<file path="config.mk">
export PLATFORM = asap7
export DESIGN_NAME = prbs_bert_ctrl
export DESIGN_NICKNAME = d
export VERILOG_FILES = /design/src/rtl/prbs_bert_ctrl.sv
export SDC_FILE = /design/constraint.sdc
export NUM_CORES = 1
export LEC_CHECK = 0
export BUFFER_PORTS_ARGS = -buffer_cell BUFx2_ASAP7_75t_R
export CAP_MARGIN = 25
export CORE_MARGIN = 1
export CORE_UTILIZATION = 50
export CORNER = TC
export CTS_CLUSTER_DIAMETER = 50
export DETAILED_ROUTE_END_ITERATION = 10
export PLACE_DENSITY = 0.7
export SKIP_CTS_REPAIR_TIMING = 1
export SLEW_MARGIN = 20
export SYNTH_ARGS = -nofsm -noshare
export SYNTH_HDL_FRONTEND = slang
export SYNTH_SLANG_ARGS = --single-unit
</file>
<file path="constraint.sdc">
# times in ps, capacitances in fF
create_clock -name clk -period 900 [get_ports clk]
set_clock_uncertainty 10 [all_clocks]
set_input_delay 90 -clock clk [delete_from_list [all_inputs] [get_ports clk]]
set_output_delay 90 -clock clk [all_outputs]
set_load 10 [all_outputs]
</file>
<file path="src/rtl/prbs_bert_ctrl.sv">
// prbs_bert_ctrl: sequences a PRBS loopback bit-error-rate test.
//   Resets the PRBS generator/checker, discards warm-up words, waits for the
//   checker to lock, measures bits/errors over a programmed window, and
//   reports the result.
// Ports:
//   clk, rst (async, active-low)  - clock and reset
//   start / abort                 - one-cycle control pulses
//   test_len [31:0]               - measurement length in words, 0 = until abort
//   chk_valid, chk_err [NBITS-1:0] - checker word strobe and error vector
//   prbs_rst, gen_en              - PRBS generator/checker control
//   busy, locked, done            - state indications
//   pass, sync_fail, aborted      - result flags
//   total_bits, error_bits [63:0] - saturating measurement sums
//   lock_loss [7:0]               - saturating lock-loss count
module prbs_bert_ctrl #(
    parameter int unsigned NBITS        = 8,
    parameter int unsigned RST_CYCLES   = 8,
    parameter int unsigned WARMUP_WORDS = 64,
    parameter int unsigned LOCK_WORDS   = 32,
    parameter int unsigned UNLOCK_WORDS = 4,
    parameter int unsigned SYNC_TIMEOUT = 65535
) (
    input  logic              clk,
    input  logic              rst,
    input  logic              start,
    input  logic              abort,
    input  logic [31:0]       test_len,
    input  logic              chk_valid,
    input  logic [NBITS-1:0]  chk_err,
    output logic              prbs_rst,
    output logic              gen_en,
    output logic              busy,
    output logic              locked,
    output logic              done,
    output logic              pass,
    output logic              sync_fail,
    output logic              aborted,
    output logic [63:0]       total_bits,
    output logic [63:0]       error_bits,
    output logic [7:0]        lock_loss
);

    typedef enum logic [2:0] {
        ST_IDLE,
        ST_RST,
        ST_WARMUP,
        ST_SYNC,
        ST_MEASURE,
        ST_DONE
    } state_t;

    state_t      r_state;
    logic        r_por;        // holds prbs_rst high until the first clock after reset
    logic [31:0] r_len;
    logic [31:0] r_phase;      // RST cycle count, then WARMUP beat count
    logic [31:0] r_run;        // consecutive clean beats in SYNC
    logic [31:0] r_sync_cyc;   // cycles spent in the current SYNC visit
    logic [31:0] r_err_run;    // consecutive errored beats in MEASURE
    logic [31:0] r_word_cnt;
    logic [63:0] r_total;
    logic [63:0] r_errors;
    logic [7:0]  r_lock_loss;
    logic        r_pass;
    logic        r_sync_fail;
    logic        r_aborted;

    logic        w_busy;
    logic        w_err;
    logic [63:0] w_pop;
    logic [64:0] w_tot_sum;
    logic [64:0] w_err_sum;
    logic [63:0] w_tot_nxt;
    logic [63:0] w_err_nxt;
    logic [31:0] w_word_nxt;
    logic        w_len_hit;
    logic        w_unlock;
    logic        w_lock;
    logic        w_timeout;

    always_comb begin
        w_pop = '0;
        for (int unsigned i = 0; i < NBITS; i++) begin
            w_pop = w_pop + 64'(chk_err[i]);
        end
    end

    assign w_busy     = (r_state != ST_IDLE) && (r_state != ST_DONE);
    assign w_err      = |chk_err;
    assign w_tot_sum  = {1'b0, r_total} + 65'(NBITS);
    assign w_err_sum  = {1'b0, r_errors} + {1'b0, w_pop};
    assign w_tot_nxt  = w_tot_sum[64] ? '1 : w_tot_sum[63:0];
    assign w_err_nxt  = w_err_sum[64] ? '1 : w_err_sum[63:0];
    assign w_word_nxt = r_word_cnt + 32'd1;
    assign w_len_hit  = (r_len != '0) && (w_word_nxt == r_len);
    assign w_unlock   = w_err && ((r_err_run + 32'd1) == UNLOCK_WORDS);
    assign w_lock     = chk_valid && !w_err && ((r_run + 32'd1) == LOCK_WORDS);
    assign w_timeout  = (r_sync_cyc == SYNC_TIMEOUT - 1);

    always_ff @(posedge clk or negedge rst) begin
        if (!rst) begin
            r_state     <= ST_IDLE;
            r_por       <= 1'b1;
            r_len       <= '0;
            r_phase     <= '0;
            r_run       <= '0;
            r_sync_cyc  <= '0;
            r_err_run   <= '0;
            r_word_cnt  <= '0;
            r_total     <= '0;
            r_errors    <= '0;
            r_lock_loss <= '0;
            r_pass      <= 1'b0;
            r_sync_fail <= 1'b0;
            r_aborted   <= 1'b0;
        end else begin
            r_por <= 1'b0;
            case (r_state)
                ST_IDLE, ST_DONE: begin
                    if (start) begin
                        r_total     <= '0;
                        r_errors    <= '0;
                        r_lock_loss <= '0;
                        r_pass      <= 1'b0;
                        r_sync_fail <= 1'b0;
                        r_aborted   <= 1'b0;
                        r_word_cnt  <= '0;
                        r_len       <= test_len;
                        r_phase     <= '0;
                        r_state     <= ST_RST;
                    end
                end
                ST_RST: begin
                    if (r_phase == RST_CYCLES - 1) begin
                        r_phase <= '0;
                        r_state <= ST_WARMUP;
                    end else begin
                        r_phase <= r_phase + 32'd1;
                    end
                end
                ST_WARMUP: begin
                    if (chk_valid) begin
                        if (r_phase == WARMUP_WORDS - 1) begin
                            r_run      <= '0;
                            r_sync_cyc <= '0;
                            r_state    <= ST_SYNC;
                        end else begin
                            r_phase <= r_phase + 32'd1;
                        end
                    end
                end
                ST_SYNC: begin
                    if (w_lock) begin
                        r_err_run <= '0;
                        r_state   <= ST_MEASURE;
                    end else if (w_timeout) begin
                        if (!abort) begin
                            r_sync_fail <= 1'b1;
                            r_pass      <= 1'b0;
                        end
                        r_state <= ST_DONE;
                    end else begin
                        r_sync_cyc <= r_sync_cyc + 32'd1;
                        if (chk_valid) begin
                            r_run <= w_err ? '0 : r_run + 32'd1;
                        end
                    end
                end
                ST_MEASURE: begin
                    if (chk_valid) begin
                        r_total    <= w_tot_nxt;
                        r_errors   <= w_err_nxt;
                        r_word_cnt <= w_word_nxt;
                        r_err_run  <= w_err ? r_err_run + 32'd1 : '0;
                        if (w_len_hit) begin
                            r_pass  <= (w_err_nxt == '0) && (w_tot_nxt != '0);
                            r_state <= ST_DONE;
                        end else if (w_unlock && !abort) begin
                            if (r_lock_loss != 8'hFF) begin
                                r_lock_loss <= r_lock_loss + 8'd1;
                            end
                            r_run      <= '0;
                            r_sync_cyc <= '0;
                            r_state    <= ST_SYNC;
                        end
                    end
                end
                default: r_state <= ST_IDLE;
            endcase

            // Abort overrides whatever transition the case chose, but any
            // MEASURE beat accumulated above in this cycle is kept.
            if (abort && w_busy) begin
                r_aborted <= 1'b1;
                r_pass    <= 1'b0;
                r_state   <= ST_DONE;
            end
        end
    end

    assign prbs_rst   = r_por || (r_state == ST_RST);
    assign gen_en     = (r_state == ST_WARMUP) || (r_state == ST_SYNC) || (r_state == ST_MEASURE);
    assign busy       = w_busy;
    assign locked     = (r_state == ST_MEASURE);
    assign done       = (r_state == ST_DONE);
    assign pass       = r_pass;
    assign sync_fail  = r_sync_fail;
    assign aborted    = r_aborted;
    assign total_bits = r_total;
    assign error_bits = r_errors;
    assign lock_loss  = r_lock_loss;

endmodule

</file>
=== After elaboration in Yosys (flattened, before gate mapping) ===
Cells that the tools add are included.
W data, S select, Z words.

* Register bits: 335
* Bits in latches: 0
* Memory bits (writable): 0
* Bits in read-only memories: 0
* Word-level logic and storage cells: 168
* Memories: 0

* Add/subtract/negate cells: 15
* $mul: 0
* Div/mod/pow operators: 0
* Magnitude comparators: 0
* Eq/ne operators: 38
* Shifts and indexed selects: 0
* Multiplexer cells: 62
* Bitwise gates (word level): 0
* Reduce and logical (&&, ||, !) cells: 39

{| class="wikitable"
|+ Operators by type and width
! cell !! number
|-
| $mux W32 || 19
|-
| $mux W64 || 5
|-
| $pmux W32 S3 || 3
|-
| $pmux W64 S2 || 2
|-
| $add A32 B1 Y32 const B || 5
|-
| $pmux W32 S2 || 2
|-
| $add A64 B4 Y65 const B || 1
|-
| $add A64 B8 Y65 || 1
|-
| $eq A32 B3 Y1 const B || 2
|-
| $eq A32 B6 Y1 const B || 2
|-
| $logic_not A64 Y1 || 1
|-
| $reduce_bool A64 Y1 || 1
|-
| $mux W8 || 5
|-
| $eq A32 B16 Y1 const B || 1
|-
| $eq A32 B32 Y1 || 1
|-
| $reduce_bool A32 Y1 || 1
|-
| $mux W3 || 10
|-
| $ne A2 B2 Y1 const B || 12
|-
| $ne A3 B3 Y1 const B || 8
|-
| $pmux W8 S2 || 1
|-
| $pmux W3 S5 || 1
|-
| $reduce_and A7 Y1 || 2
|-
| $mux W1 || 12
|-
| $reduce_bool A2 Y1 || 5
|-
| 34 further kinds || 51
|}

=== Logic depth before layout (Yosys ltp) ===
Gate-level depths: netlist of the first run.

* Depth after elaboration: 15
* Gate-level depth with buffers: 19
* Gate-level depth less buffers: 17

=== Worst setup path before layout of the first run ===
Ideal clock, no wire load.

* Kind: input -> register
* Start point: input chk_err[1]
* End point: register r_pass (netlist: pass)
* Library setup time: 19.0 ps
* Data arrival time: 765.1 ps
* Setup slack: 105.9 ps
* Stages on the path: 19
* Path buffers: 2
* Path through: INVx1 FAx1 FAx1 INVx1 FAx1 INVx1 FAx1 FAx1 AOI22x1 AO21x1 BUFx2 OR4x1 BUFx2 OR5x1 XNOR2x2 AND5x1 AND4x1 AND4x1 AO31x2

* Longest elaborated chain between the ends: 15

{| class="wikitable"
|+ Ends and longest elaborated chain
! element !! RTL line !! RTL
|-
| from (decl) || 29 || <nowiki>input logic [NBITS-1:0] chk_err,</nowiki>
|-
| $add A1 B1 Y2 || 83 || <nowiki>w_pop = w_pop + 64'(chk_err[i]);</nowiki>
|-
| $add A2 B1 Y3 || 83 ||
|-
| $add A3 B1 Y4 || 83 ||
|-
| $add A4 B1 Y5 || 83 ||
|-
| $add A5 B1 Y6 || 83 ||
|-
| $add A6 B1 Y7 || 83 ||
|-
| $add A7 B1 Y8 || 83 ||
|-
| $add A64 B8 Y65 || 90 || <nowiki>assign w_err_sum = {1'b0, r_errors} + {1'b0, w_pop};</nowiki>
|-
| $mux W64 || 92 || <nowiki>assign w_err_nxt = w_err_sum[64] ? '1 : w_err_sum[63:0];</nowiki>
|-
| $logic_not A64 Y1 || 175 || <nowiki>r_pass <= (w_err_nxt == '0) && (w_tot_nxt != '0);</nowiki>
|-
| $logic_and A1 B1 Y1 || 175 ||
|-
| $mux W1 || 174 || <nowiki>if (w_len_hit) begin</nowiki>
|-
| $mux W1 || 169 || <nowiki>if (chk_valid) begin</nowiki>
|-
| $pmux W1 S3 || 117 || <nowiki>case (r_state)</nowiki>
|-
| $mux W1 || 192 || <nowiki>if (abort && w_busy) begin</nowiki>
|-
| to (signal assigned) || 175 ||
|-
| to (decl) || 63 || <nowiki>logic r_pass;</nowiki>
|}

Several ways; a longest one is shown, not always the timed one. The select of a mux whose other input is x is not followed.
A chain may end at the register's enable or synchronous reset.

=== Worst setup path in the final report of the first run ===
Ends and elaborated chain as after synthesis.

==> results.cfg, run 1 <==
[run_status]
outcome = complete, no violations

[min_path]
min-delay-path-class = in -> reg
startpoint_of_the_tightest_hold_check_path = test_len[19]

[synth]
synth_area_per_cell_um2 = 0.133
synth-seq-area-share_pct = 39.0
postSynth.asyncResetShare_pct = 100
synth.distinct_cells = 44
ys_warn_count = 1
synth_top_flop_cell = DFFASRHQNx1_ASAP7_75t_R
synth.cell_area_um2 = 326
syn_inst = 2454
synth_seq_cells = 335

[layout]
syn_to_final_growth_pct = 11.0
fillers = 3355
antenna_cells = 0
design.final.nets = 2936
instances_no_fill = 3133
final_layout_size_suffix_gt1_share_pct = 21.0

[clocking]
clkSlewWorstSetupHoldPaths_ps = 17
cts_tree = built
cts_buffers = 21
cts-root-buf = BUFx8_ASAP7_75t_R
clkSinkCount = 335
htreeDepth = 1
clk-insertion-delay-late_ps = 95
cts_max_path_buffers = 3

[power]
comb_power_share_pct = 41.6
p_total_w = 0.00132
pwr_density_cell_nw_per_um2 = 3640
power_frac_seq_pct = 32.7
max_rail_drop_vdd_uv = 1870
fraction_of_power_spent_switching_nets_pct = 41.6
clock_power_share_pct = 25.7
power.switching_w = 0.000549
total_leakage_power_nw = 277
intPower_w = 0.000769

[die]
start_util_pct = 50.4
ios = 189
floorplan.die_area_um2 = 758
row_count = 94
die_h_um = 27.5
placeableCoreArea_um2 = 647
chipWidth_um = 27.5

[critical_path]
crit_fanout = 10
setup.worst_path.class = in -> reg
timing.critical_path.arrival_ps = 883
worst_setup_path_end_kind = register
timing.critical_path.from_type = input pin
timing.critical_path.required_ps = 959
ff2ff_setup_slack_ps = 108
critical_path.reg2reg.startpoint = error_bits[0]$_DFFE_PN0P_
crit_start = chk_err[1]

[grt]
via_count_of_the_first_global_routing_pass = 23000
grt_pass1_wl_mm = 12.1
grt.overflow.total = 0
grt_max_degree = 114
grt.total_usage_pct = 12.0

[drt]
wl_m4_um = 949
remaining_drc_errors = 0
number_of_vias_in_the_routed_layout = 25900
vias_per_cell = 8.27
maxUsedRoutingLayer = M6
m2Wirelength_mm = 2.71
dr_iter_0_viols = 720
totalWireLength_mm = 7.86
wl_m3_mm = 3.95
avgRoutedWirePerCell_um = 2.51
dr_pass1_iterations = 4
postRouteAntennaNets = 0

[placed_design]
placement.io_buffers = 188
final_gp_congestion = 0.608
detailedPlacementHpwl_mm = 5.46
pre_cts_ws_ps = -4.94
numPlacedInstances = 3086

[sta]
worst-slew-pin-transition_ps = 255
achievable-frequency_mhz = 1210
finalHoldWorstSlack_ps = 6.49
period_minus_slack_ps = 825
finalHoldViolCount = 0
period_share_pct = 91.6
setup_tns_ps = 0
setup_violations = 0
fin_ws_ps = 75.5
max-slew-margin-rel_pct = 20.2
grt_setup_unrepaired = no
maxSlewViolCount = 0

[job]
drv.max_cap_violation_count = 0
[per-stage QoR]
step / area [µm²] / util [%]
3_5_place_dp: 352 / 54.4
5_1_grt: 362 / 55.9
3_3_place_gp: 352 / 54.4
6_report: 362 / 55.9
4_1_cts: 360 / 55.7
2_1_floorplan: 340 / -
[cells by family after synthesis]
| family | synth area share, % |
|---|---|
| DFF | 39.0 |
| and+or+nand+nor | 23.7 |
| xor gates and xnor gates | 4.53 |
| other | 0.0268 |
| AOI/OAI and AO/OA | 25.1 |
| adders and majority gates | 0.474 |
| buffers and inverters | 7.16 |
[path summary, 6_finish.rpt]
check / to / cells past startpoint
worst min-delay path: r_len[19]$_DFFE_PN0P_ / 2
worst max register to register: pass$_DFFE_PN0P_ / 17
max in group asynchronous: r_por$_DFF_PN1_ / 3
worst max-delay path: pass$_DFFE_PN0P_ / 19
worst min register to register: aborted$_DFFE_PN0P_ / 1
min in group asynchronous: error_bits[59]$_DFFE_PN0P_ / 2
[registers in the layout, indices dropped and copies added, names as in the netlist, 32 cells and up]
signal / cells
error_bits: 64
r_phase: 32
r_word_cnt: 32
r_run: 32
r_sync_cyc: 32
total_bits: 64
r_err_run: 32
r_len: 32
[synthesized netlist by cell type, types with 20 or more instances]
| library cell | count | share of area [%] |
|---|---|---|
| OA211x2_ASAP7_75t_R | 20 | 0.72 |
| BUFx2_ASAP7_75t_R | 140 | 3.1 |
| OR2x2_ASAP7_75t_R | 76 | 2.0 |
| OA21x2_ASAP7_75t_R | 88 | 2.8 |
| AO32x1_ASAP7_75t_R | 83 | 3.0 |
| INVx1_ASAP7_75t_R | 277 | 3.7 |
| NOR2x1_ASAP7_75t_R | 128 | 3.4 |
| AND3x1_ASAP7_75t_R | 102 | 2.7 |
| AOI21x1_ASAP7_75t_R | 59 | 2.1 |
| AND4x1_ASAP7_75t_R | 55 | 1.7 |
| NAND2x1_ASAP7_75t_R | 70 | 1.9 |
| OR4x1_ASAP7_75t_R | 94 | 2.9 |
| OR3x1_ASAP7_75t_R | 178 | 4.8 |
| OAI21x1_ASAP7_75t_R | 136 | 4.9 |
| AND2x2_ASAP7_75t_R | 41 | 1.1 |
| XNOR2x2_ASAP7_75t_R | 76 | 3.7 |
| AO21x1_ASAP7_75t_R | 316 | 8.5 |
| OR5x1_ASAP7_75t_R | 34 | 1.2 |
| DFFASRHQNx1_ASAP7_75t_R | 335 | 39 |
[power groups by stage]
stage | Clock [W] | Sequential, W | Combinational (W)
2_1_floorplan | 0 | 0.000412 | 0.000497
3_3_place_gp | 0 | 0.000435 | 0.000535
3_5_place_dp | 0 | 0.000436 | 0.000544
4_1_cts | 0.000342 | 0.000430 | 0.000545
5_1_grt | 0.000355 | 0.000435 | 0.000574
6_report | 0.000339 | 0.000431 | 0.000549
[critical path, cell delays in order]
cell and delay (ps):
BUFx2_ASAP7_75t_R 15, INVx1_ASAP7_75t_R 12, FAx1_ASAP7_75t_R 80, FAx1_ASAP7_75t_R 101, INVx1_ASAP7_75t_R 20, FAx1_ASAP7_75t_R 74, INVx1_ASAP7_75t_R 18, FAx1_ASAP7_75t_R 52
FAx1_ASAP7_75t_R 55, AOI22x1_ASAP7_75t_R 31, AO21x1_ASAP7_75t_R 56, BUFx3_ASAP7_75t_R 42, NOR3x1_ASAP7_75t_R 30, XNOR2x2_ASAP7_75t_R 39, AND4x1_ASAP7_75t_R 30, AND5x1_ASAP7_75t_R 39
AND4x1_ASAP7_75t_R 36, AND4x1_ASAP7_75t_R 35, AO31x2_ASAP7_75t_R 22
[layer usage]
layer | GRT usage (%) | vias up
M2 | 28.7 | 14500
M6 | 0 | 0
M4 | 2.61 | 212
M1 | - | 9246
M3 | 25.0 | 1958
M5 | 2.42 | 6
M7 | 0 | -
[cell usage in the layout (no fill, tap or decap), drive strengths merged, types with 18 or more instances in the layout]
cell type and n:
AND2 41, AND3 102, AND4 55, AND5 18
AO21 326, AO32 83, AOI21 59, BUF 253
DFFASRHQN 335, INV 281, NAND2 70, NOR2 128
NOR3 19, OA21 88, OA211 20, OAI21 136
OR2 76, OR3 178, OR4 95, OR5 34
TIEHI 335, XNOR2 76
[final cells by class]
class                           instances  area (µm²)  share of cell area, %
Multi-Input combinational cell       1691         175                   48.5
Sequential cell                       335         127                   35.1
Timing Repair Buffer                  224        17.4                   4.80
Tie cell                              336        14.7                   4.06
Inverter                              277        12.1                   3.35
Clock buffer                           29        7.61                   2.10
Tap cell                              236        6.88                   1.90
Clock inverter                          5       0.627                  0.173
Note: power is estimated with default switching activity, not from simulation.
==> run 2: changes to the inputs <==
--- a/config.mk
+++ b/config.mk
@@ -5,6 +5,7 @@
 export SDC_FILE = /design/constraint.sdc
 export NUM_CORES = 1
 export LEC_CHECK = 0
+export ABC_AREA = 1
 export BUFFER_PORTS_ARGS = -buffer_cell BUFx2_ASAP7_75t_R
 export CAP_MARGIN = 25
 export CORE_MARGIN = 1
==> run 2 against run 1 <==
  * Total power rose by 31%
  * Via count rose by 1.5%
  * Non-clock buffer count fell by 6
  * Sequential power rose by 12%
  * Die area rose by 13%
  * Cell count rose by 13%
  * Critical path depth rose by 4
  * Largest cell class unchanged
==> results.cfg, run 2 <==
[sta]
setup_tns_ps = 0
finalHoldWorstSlack_ps = 4.14
worst-slew-pin-transition_ps = 276
max-slew-margin-rel_pct = 13.8
finalHoldViolCount = 0
grt_setup_unrepaired = no
fin_ws_ps = 131
achievable-frequency_mhz = 1300
period_share_pct = 85.4
setup_violations = 0
maxSlewViolCount = 0
period_minus_slack_ps = 769

[clocking]
clkSinkCount = 335
clkSlewWorstSetupHoldPaths_ps = 16
cts_tree = built
cts-root-buf = BUFx8_ASAP7_75t_R
cts_max_path_buffers = 3
clk-insertion-delay-late_ps = 98
htreeDepth = 1
cts_buffers = 22

[placed_design]
final_gp_congestion = 0.593
detailedPlacementHpwl_mm = 5.76
pre_cts_ws_ps = 44.7
postPlaceCellArea_um2 = 398
placement.io_buffers = 188

[layout]
syn_to_final_growth_pct = 10.3
layout_commonest_cell = INVx1_ASAP7_75t_R
antenna_cells = 0
design.final.nets = 3328
final_layout_size_suffix_gt1_share_pct = 20.6
layout.cells.most_common_list = INVx1_ASAP7_75t_R, DFFASRHQNx1_ASAP7_75t_R, TIEHIx1_ASAP7_75t_R
final_cell_area_um2 = 409

[power]
max_rail_drop_vdd_uv = 4170
p_total_w = 0.00172
total_leakage_power_nw = 306
intPower_w = 0.000881
power_frac_seq_pct = 28.0
clock_power_share_pct = 21.3
pwr_density_cell_nw_per_um2 = 4210
fraction_of_power_spent_switching_nets_pct = 48.8
comb_power_share_pct = 50.7
power.switching_w = 0.000841

[critical_path]
setup.worst_path.class = in -> reg
worst_r2r_path_depth = 19
ff2ff_setup_slack_ps = 161
worst_r2r_endpoint = r_run[3]$_DFFE_PN0P_
crit_fanout = 11
timing.critical_path.required_ps = 960
timing.critical_path.arrival_ps = 828
timing.critical_path.from_type = input pin
critical_path.reg2reg.startpoint = r_word_cnt[0]$_DFFE_PN0P_
worst_setup_path_end_kind = register

[die]
die_h_um = 29.2
row_count = 100
chipWidth_um = 29.2
floorplan.die_area_um2 = 854
start_util_pct = 50.5
ios = 189
placeableCoreArea_um2 = 733

[synth]
synth.cell_area_um2 = 370
synth_top_flop_cell = DFFASRHQNx1_ASAP7_75t_R
netlist_top_cells_area = DFFASRHQNx1_ASAP7_75t_R, NOR2x1_ASAP7_75t_R, NAND2x1_ASAP7_75t_R
dominant_cell_type_by_area_after_synthesis = DFFASRHQNx1_ASAP7_75t_R
adder_and_majority_cell_fraction_of_the_synthesized_area_pct = 0.275
syn_inst = 2805
postSynth.asyncResetShare_pct = 100
synth_area_per_cell_um2 = 0.132
synth-seq-area-share_pct = 34.3
compound_cell_area_share_of_the_yosys_netlist_pct = 18.3
ys_warn_count = 1
dominant_combinational_cell_family_by_area_after_synthesis = simple AND/OR/NAND/NOR gates
post-synth-top-area-fraction_pct = 34.3
synthMostInstantiatedCell = INVx1_ASAP7_75t_R
synth_seq_cells = 335
post_synth_and_or_nand_nor_area_fraction_pct = 33.1
synth.cells.most_frequent = INVx1_ASAP7_75t_R, DFFASRHQNx1_ASAP7_75t_R, NOR2x1_ASAP7_75t_R
synth-xor-area-share_pct = 5.94
synth.distinct_cells = 49

[drt]
postRouteAntennaNets = 0
dr_iter_0_viols = 435
avgRoutedWirePerCell_um = 2.24
wl_m3_mm = 4.11
totalWireLength_mm = 7.95
dr_pass1_iterations = 4
wl_m4_um = 698
number_of_vias_in_the_routed_layout = 26300
vias_per_cell = 7.42
m2Wirelength_mm = 2.99
remaining_drc_errors = 0

[min_path]
min-delay-path-class = in -> async

[grt]
grt_max_degree = 123
grt.total_usage_pct = 11.0
via_count_of_the_first_global_routing_pass = 24500
grt.overflow.total = 0
grt_pass1_wl_mm = 12.7

[run_status]
outcome = complete, no violations

[job]
drv.max_cap_violation_count = 0
==> run 2: cell types whose count changed in the layout (fill, tap and decap cells not counted), moves of 73 or more <==
cell                 previous run  this run
NAND2x1_ASAP7_75t_R            70       261
XOR2x2_ASAP7_75t_R             16       127
AO21x1_ASAP7_75t_R            316       119
NAND3x1_ASAP7_75t_R             5        94
OR3x1_ASAP7_75t_R             178        32
OR4x1_ASAP7_75t_R              94        21
OAI22x1_ASAP7_75t_R            16        96
INVx1_ASAP7_75t_R             276       449
NOR2x1_ASAP7_75t_R            128       283
==> run 2: cell families (layout without fill, tap and decap cells) <==
family                   count (synthesis)  count (layout)
AO/OA/AOI/OAI                          584             584
XOR/XNOR                               137             137
adder cells (fa/ha/maj)                  5               5
buffers and inverters                  562             717
flip-flops                             335             335
other                                    2             336
AND/OR/NAND/NOR                       1180            1180
==> run 2: cell type report <==
| cell class | count | area (µm²) |
|---|---|---|
| Clock buffer | 30 | 8.03 |
| Clock inverter | 10 | 1.18 |
| Fill cell | 3765 | 325 |
| Inverter | 459 | 20.3 |
| Multi-Input combinational cell | 1906 | 213 |
| Sequential cell | 335 | 127 |
| Tap cell | 251 | 7.32 |
| Tie cell | 336 | 14.7 |
| Timing Repair Buffer | 218 | 17.0 |
==> run 2: critical path, cell delays in order <==
cell                 delay, ps
BUFx2_ASAP7_75t_R           15
INVx1_ASAP7_75t_R           19
FAx1_ASAP7_75t_R            69
FAx1_ASAP7_75t_R            72
INVx1_ASAP7_75t_R           21
FAx1_ASAP7_75t_R            61
INVx1_ASAP7_75t_R           17
FAx1_ASAP7_75t_R            35
FAx1_ASAP7_75t_R            40
NAND3x1_ASAP7_75t_R         36
NAND2x2_ASAP7_75t_R         25
AND3x1_ASAP7_75t_R          37
NAND2x1_ASAP7_75t_R         32
OR2x2_ASAP7_75t_R           52
INVx1_ASAP7_75t_R           51
AO21x1_ASAP7_75t_R          35
NOR2x1_ASAP7_75t_R          18
NAND3x1_ASAP7_75t_R         15
NOR3x1_ASAP7_75t_R          21
NAND3x1_ASAP7_75t_R         13
NOR2x1_ASAP7_75t_R          14
OAI21x1_ASAP7_75t_R         14
NAND2x1_ASAP7_75t_R         18
==> run 2: metal layers <==
layer | vias to the layer above | track usage, %
M2 | 14900 | 26.5
M4 | 133 | 1.85
M5 | 4 | 1.44
M6 | 2 | 0
M7 | - | 0
M3 | 1466 | 23.6
M1 | 9787 | -
==> run 2: worst max path at each step <==
stage	from	to	slack, ps	cells after the start
5_1_grt	chk_err[1]	pass$_DFFE_PN0P_	108	23
2_1_floorplan	chk_err[1]	pass$_DFFE_PN0P_	149	23
3_5_place_dp	chk_err[0]	pass$_DFFE_PN0P_	45	23
3_3_place_gp	chk_err[1]	pass$_DFFE_PN0P_	70	23
6_report	chk_err[1]	pass$_DFFE_PN0P_	131	23
4_1_cts	chk_err[0]	pass$_DFFE_PN0P_	143	23
==> run 2: per-stage QoR <==
stage	util, %	instances
after floorplan	-	3139
after global placement	54.3	3492
after detailed placement	54.3	3492
after CTS	55.6	3532
after global routing	55.7	3545
final	55.7	3545
==> run 2: power groups by stage <==
stage | logic, W | registers, W | clock network [W]
2_1_floorplan | 0.000821 | 0.000475 | 0
3_3_place_gp | 0.000861 | 0.000488 | 0
3_5_place_dp | 0.000870 | 0.000490 | 0
4_1_cts | 0.000872 | 0.000483 | 0.000370
5_1_grt | 0.000914 | 0.000488 | 0.000384
6_report | 0.000873 | 0.000482 | 0.000367
==> run 3: changes to the inputs <==
--- a/config.mk
+++ b/config.mk
@@ -14,6 +14,7 @@
 export CTS_CLUSTER_DIAMETER = 50
 export DETAILED_ROUTE_END_ITERATION = 10
 export PLACE_DENSITY = 0.7
+export RECOVER_POWER = 100
 export SKIP_CTS_REPAIR_TIMING = 1
 export SLEW_MARGIN = 20
 export SYNTH_ARGS = -nofsm -noshare
==> run 3 against run 2 <==
  * The flow now finishes with violations (capacitance limit, slew limit)
  * Die area stayed put
  * Combinational power is 0.7% lower
  * Non-clock buffer count stayed put
  * Global-route usage stayed put
  * Critical path depth is 5 lower
  * Largest power group unchanged
  * First-iteration DRC count is 6.7% higher
==> results.cfg, run 3 (synthesized netlist as in run 2, its figures left out) <==
[layout]
final_layout_size_suffix_gt1_share_pct = 20.2
design.final.nets = 3328
final_cell_area_um2 = 407
syn_to_final_growth_pct = 9.91
layout_commonest_cell = INVx1_ASAP7_75t_R
instances_no_fill = 3545
layout.cells.most_common_list = INVx1_ASAP7_75t_R, DFFASRHQNx1_ASAP7_75t_R, TIEHIx1_ASAP7_75t_R
antenna_cells = 0

[die]
row_count = 100
floorplan.die_area_um2 = 854
placeableCoreArea_um2 = 733
die_h_um = 29.2
ios = 189
start_util_pct = 50.5
chipWidth_um = 29.2

[clocking]
cts_max_path_buffers = 3
clkSinkCount = 335
htreeDepth = 1
cts-root-buf = BUFx8_ASAP7_75t_R
clkSlewWorstSetupHoldPaths_ps = 18
clk-insertion-delay-late_ps = 98
cts_tree = built
cts_buffers = 22

[drt]
postRouteAntennaNets = 0
vias_per_cell = 7.39
remaining_drc_errors = 0
dr_pass1_iterations = 4
avgRoutedWirePerCell_um = 2.24
totalWireLength_mm = 7.95
m2Wirelength_mm = 2.97
wl_m3_mm = 4.10
wl_m4_um = 714
dr_iter_0_viols = 464
number_of_vias_in_the_routed_layout = 26200

[sta]
period_minus_slack_ps = 817
period_share_pct = 90.8
grt_setup_unrepaired = no
setup_violations = 0
fin_ws_ps = 83.1
worst-slew-pin-transition_ps = 595
achievable-frequency_mhz = 1220
finalHoldViolCount = 0
max-slew-margin-rel_pct = -86.0
setup_tns_ps = 0
maxSlewViolCount = 291

[critical_path]
crit_end = total_bits[54]$_DFFE_PN0P_
worst_setup_path_end_kind = register
critical_path.reg2reg.startpoint = total_bits[4]$_DFFE_PN0P_
setup.worst_path.class = reg -> reg
ff2ff_setup_slack_ps = 83
timing.critical_path.from_type = register
crit_start = total_bits[4]$_DFFE_PN0P_
worst_r2r_path_depth = 18
timing.critical_path.arrival_ps = 874
timing.critical_path.required_ps = 958
crit_fanout = 35
worst_r2r_endpoint = total_bits[54]$_DFFE_PN0P_

[placed_design]
numPlacedInstances = 3492
detailedPlacementHpwl_mm = 5.76
placement.io_buffers = 188
postPlaceCellArea_um2 = 398
final_gp_congestion = 0.593
pre_cts_ws_ps = 44.7

[grt]
grtUsagem4_pct = 1.85
grt_pass1_wl_mm = 12.7
global_route.peak_usage_layer = M2
grt_max_degree = 123
grt.total_usage_pct = 11.0
m2_usage_pct = 26.5
global_route.usage.m3_pct = 23.6
grt.overflow.total = 0
via_count_of_the_first_global_routing_pass = 24500

[power]
total_leakage_power_nw = 304
pwr_density_cell_nw_per_um2 = 4210
max_rail_drop_vdd_uv = 4050

[run_status]
violated_checks = capacitance limit, slew limit
outcome = complete, but fails checks

[min_path]
min-delay-path-class = in -> reg

[job]
drv.max_cap_violation_count = 2
## run 3: stage by stage
| stage | power, W | util, % | hold WS, ps |
|---|---|---|---|
| after floorplan | 0.00130 | - | 45.8 |
| after global placement | 0.00135 | 54.3 | 47.2 |
| after detailed placement | 0.00136 | 54.3 | 47.4 |
| after CTS | 0.00173 | 55.6 | -6.52 |
| after global routing | 0.00178 | 55.5 | 7.44 |
| final | 0.00172 | 55.5 | 14.8 |
## run 3: metal layers
| layer | vias up | part of all wire, % |
|---|---|---|
| M1 | 9790 | - |
| M2 | 14800 | 37 |
| M3 | 1471 | 52 |
| M4 | 134 | 9.0 |
| M5 | 6 | 2.0 |
| M6 | 2 | 0.050 |
| M7 | - | 0 |
## run 3: report_power, final
| group | total, W | switching, W | internal, W | leakage (nW) |
|---|---|---|---|---|
| Clock | 0.000367 | 0.000174 | 0.000193 | 13.7 |
| Combinational | 0.000867 | 0.000584 | 0.000283 | 241 |
| Sequential | 0.000482 | 0.0000803 | 0.000401 | 49.7 |
## run 3: final cells by class
class                      count  area [µm²]
inverter                     459        20.2
fill                        3775         326
sequential                   335         127
tap                          251        7.32
clock inverter                10        1.18
timing repair buffer         218        16.2
multi-input combinational   1906         213
clock buffer                  30        8.03
tie                          336        14.7
## run 3: how the worst min path moves through the flow
stage | from | end | slack, ps | cells after the start
final | test_len[4] | r_len[4]$_DFFE_PN0P_ | 15 | 3
after global routing | test_len[12] | r_len[12]$_DFFE_PN0P_ | 7 | 3
after CTS | rst | r_run[14]$_DFFE_PN0P_ | -7 | 1
after detailed placement | total_bits[13]$_DFFE_PN0P_ | total_bits[13]$_DFFE_PN0P_ | 47 | 1
after global placement | total_bits[10]$_DFFE_PN0P_ | total_bits[10]$_DFFE_PN0P_ | 47 | 1
after floorplan | r_err_run[29]$_DFFE_PN0P_ | r_err_run[29]$_DFFE_PN0P_ | 46 | 1
## run 3: worst max-delay path, cell delays in order, from the launching register on
cell                     delay (ps)
DFFASRHQNx1_ASAP7_75t_R          77
OR4x1_ASAP7_75t_R                58
NOR2x1_ASAP7_75t_R               28
AND3x1_ASAP7_75t_R               41
AND3x2_ASAP7_75t_R               40
AND3x4_ASAP7_75t_R               31
NAND2x1_ASAP7_75t_R              18
NOR2x2_ASAP7_75t_R               20
NAND2x2_ASAP7_75t_R              15
NOR2x1_ASAP7_75t_R               36
AND2x2_ASAP7_75t_R               37
NAND2x2_ASAP7_75t_R              15
NOR2x2_ASAP7_75t_R               17
INVx2_ASAP7_75t_R                14
NOR2x2_ASAP7_75t_R               22
NAND2x2_ASAP7_75t_R              56
INVx1_ASAP7_75t_R               167
AOI21x1_ASAP7_75t_R              39
OAI22x1_ASAP7_75t_R              19
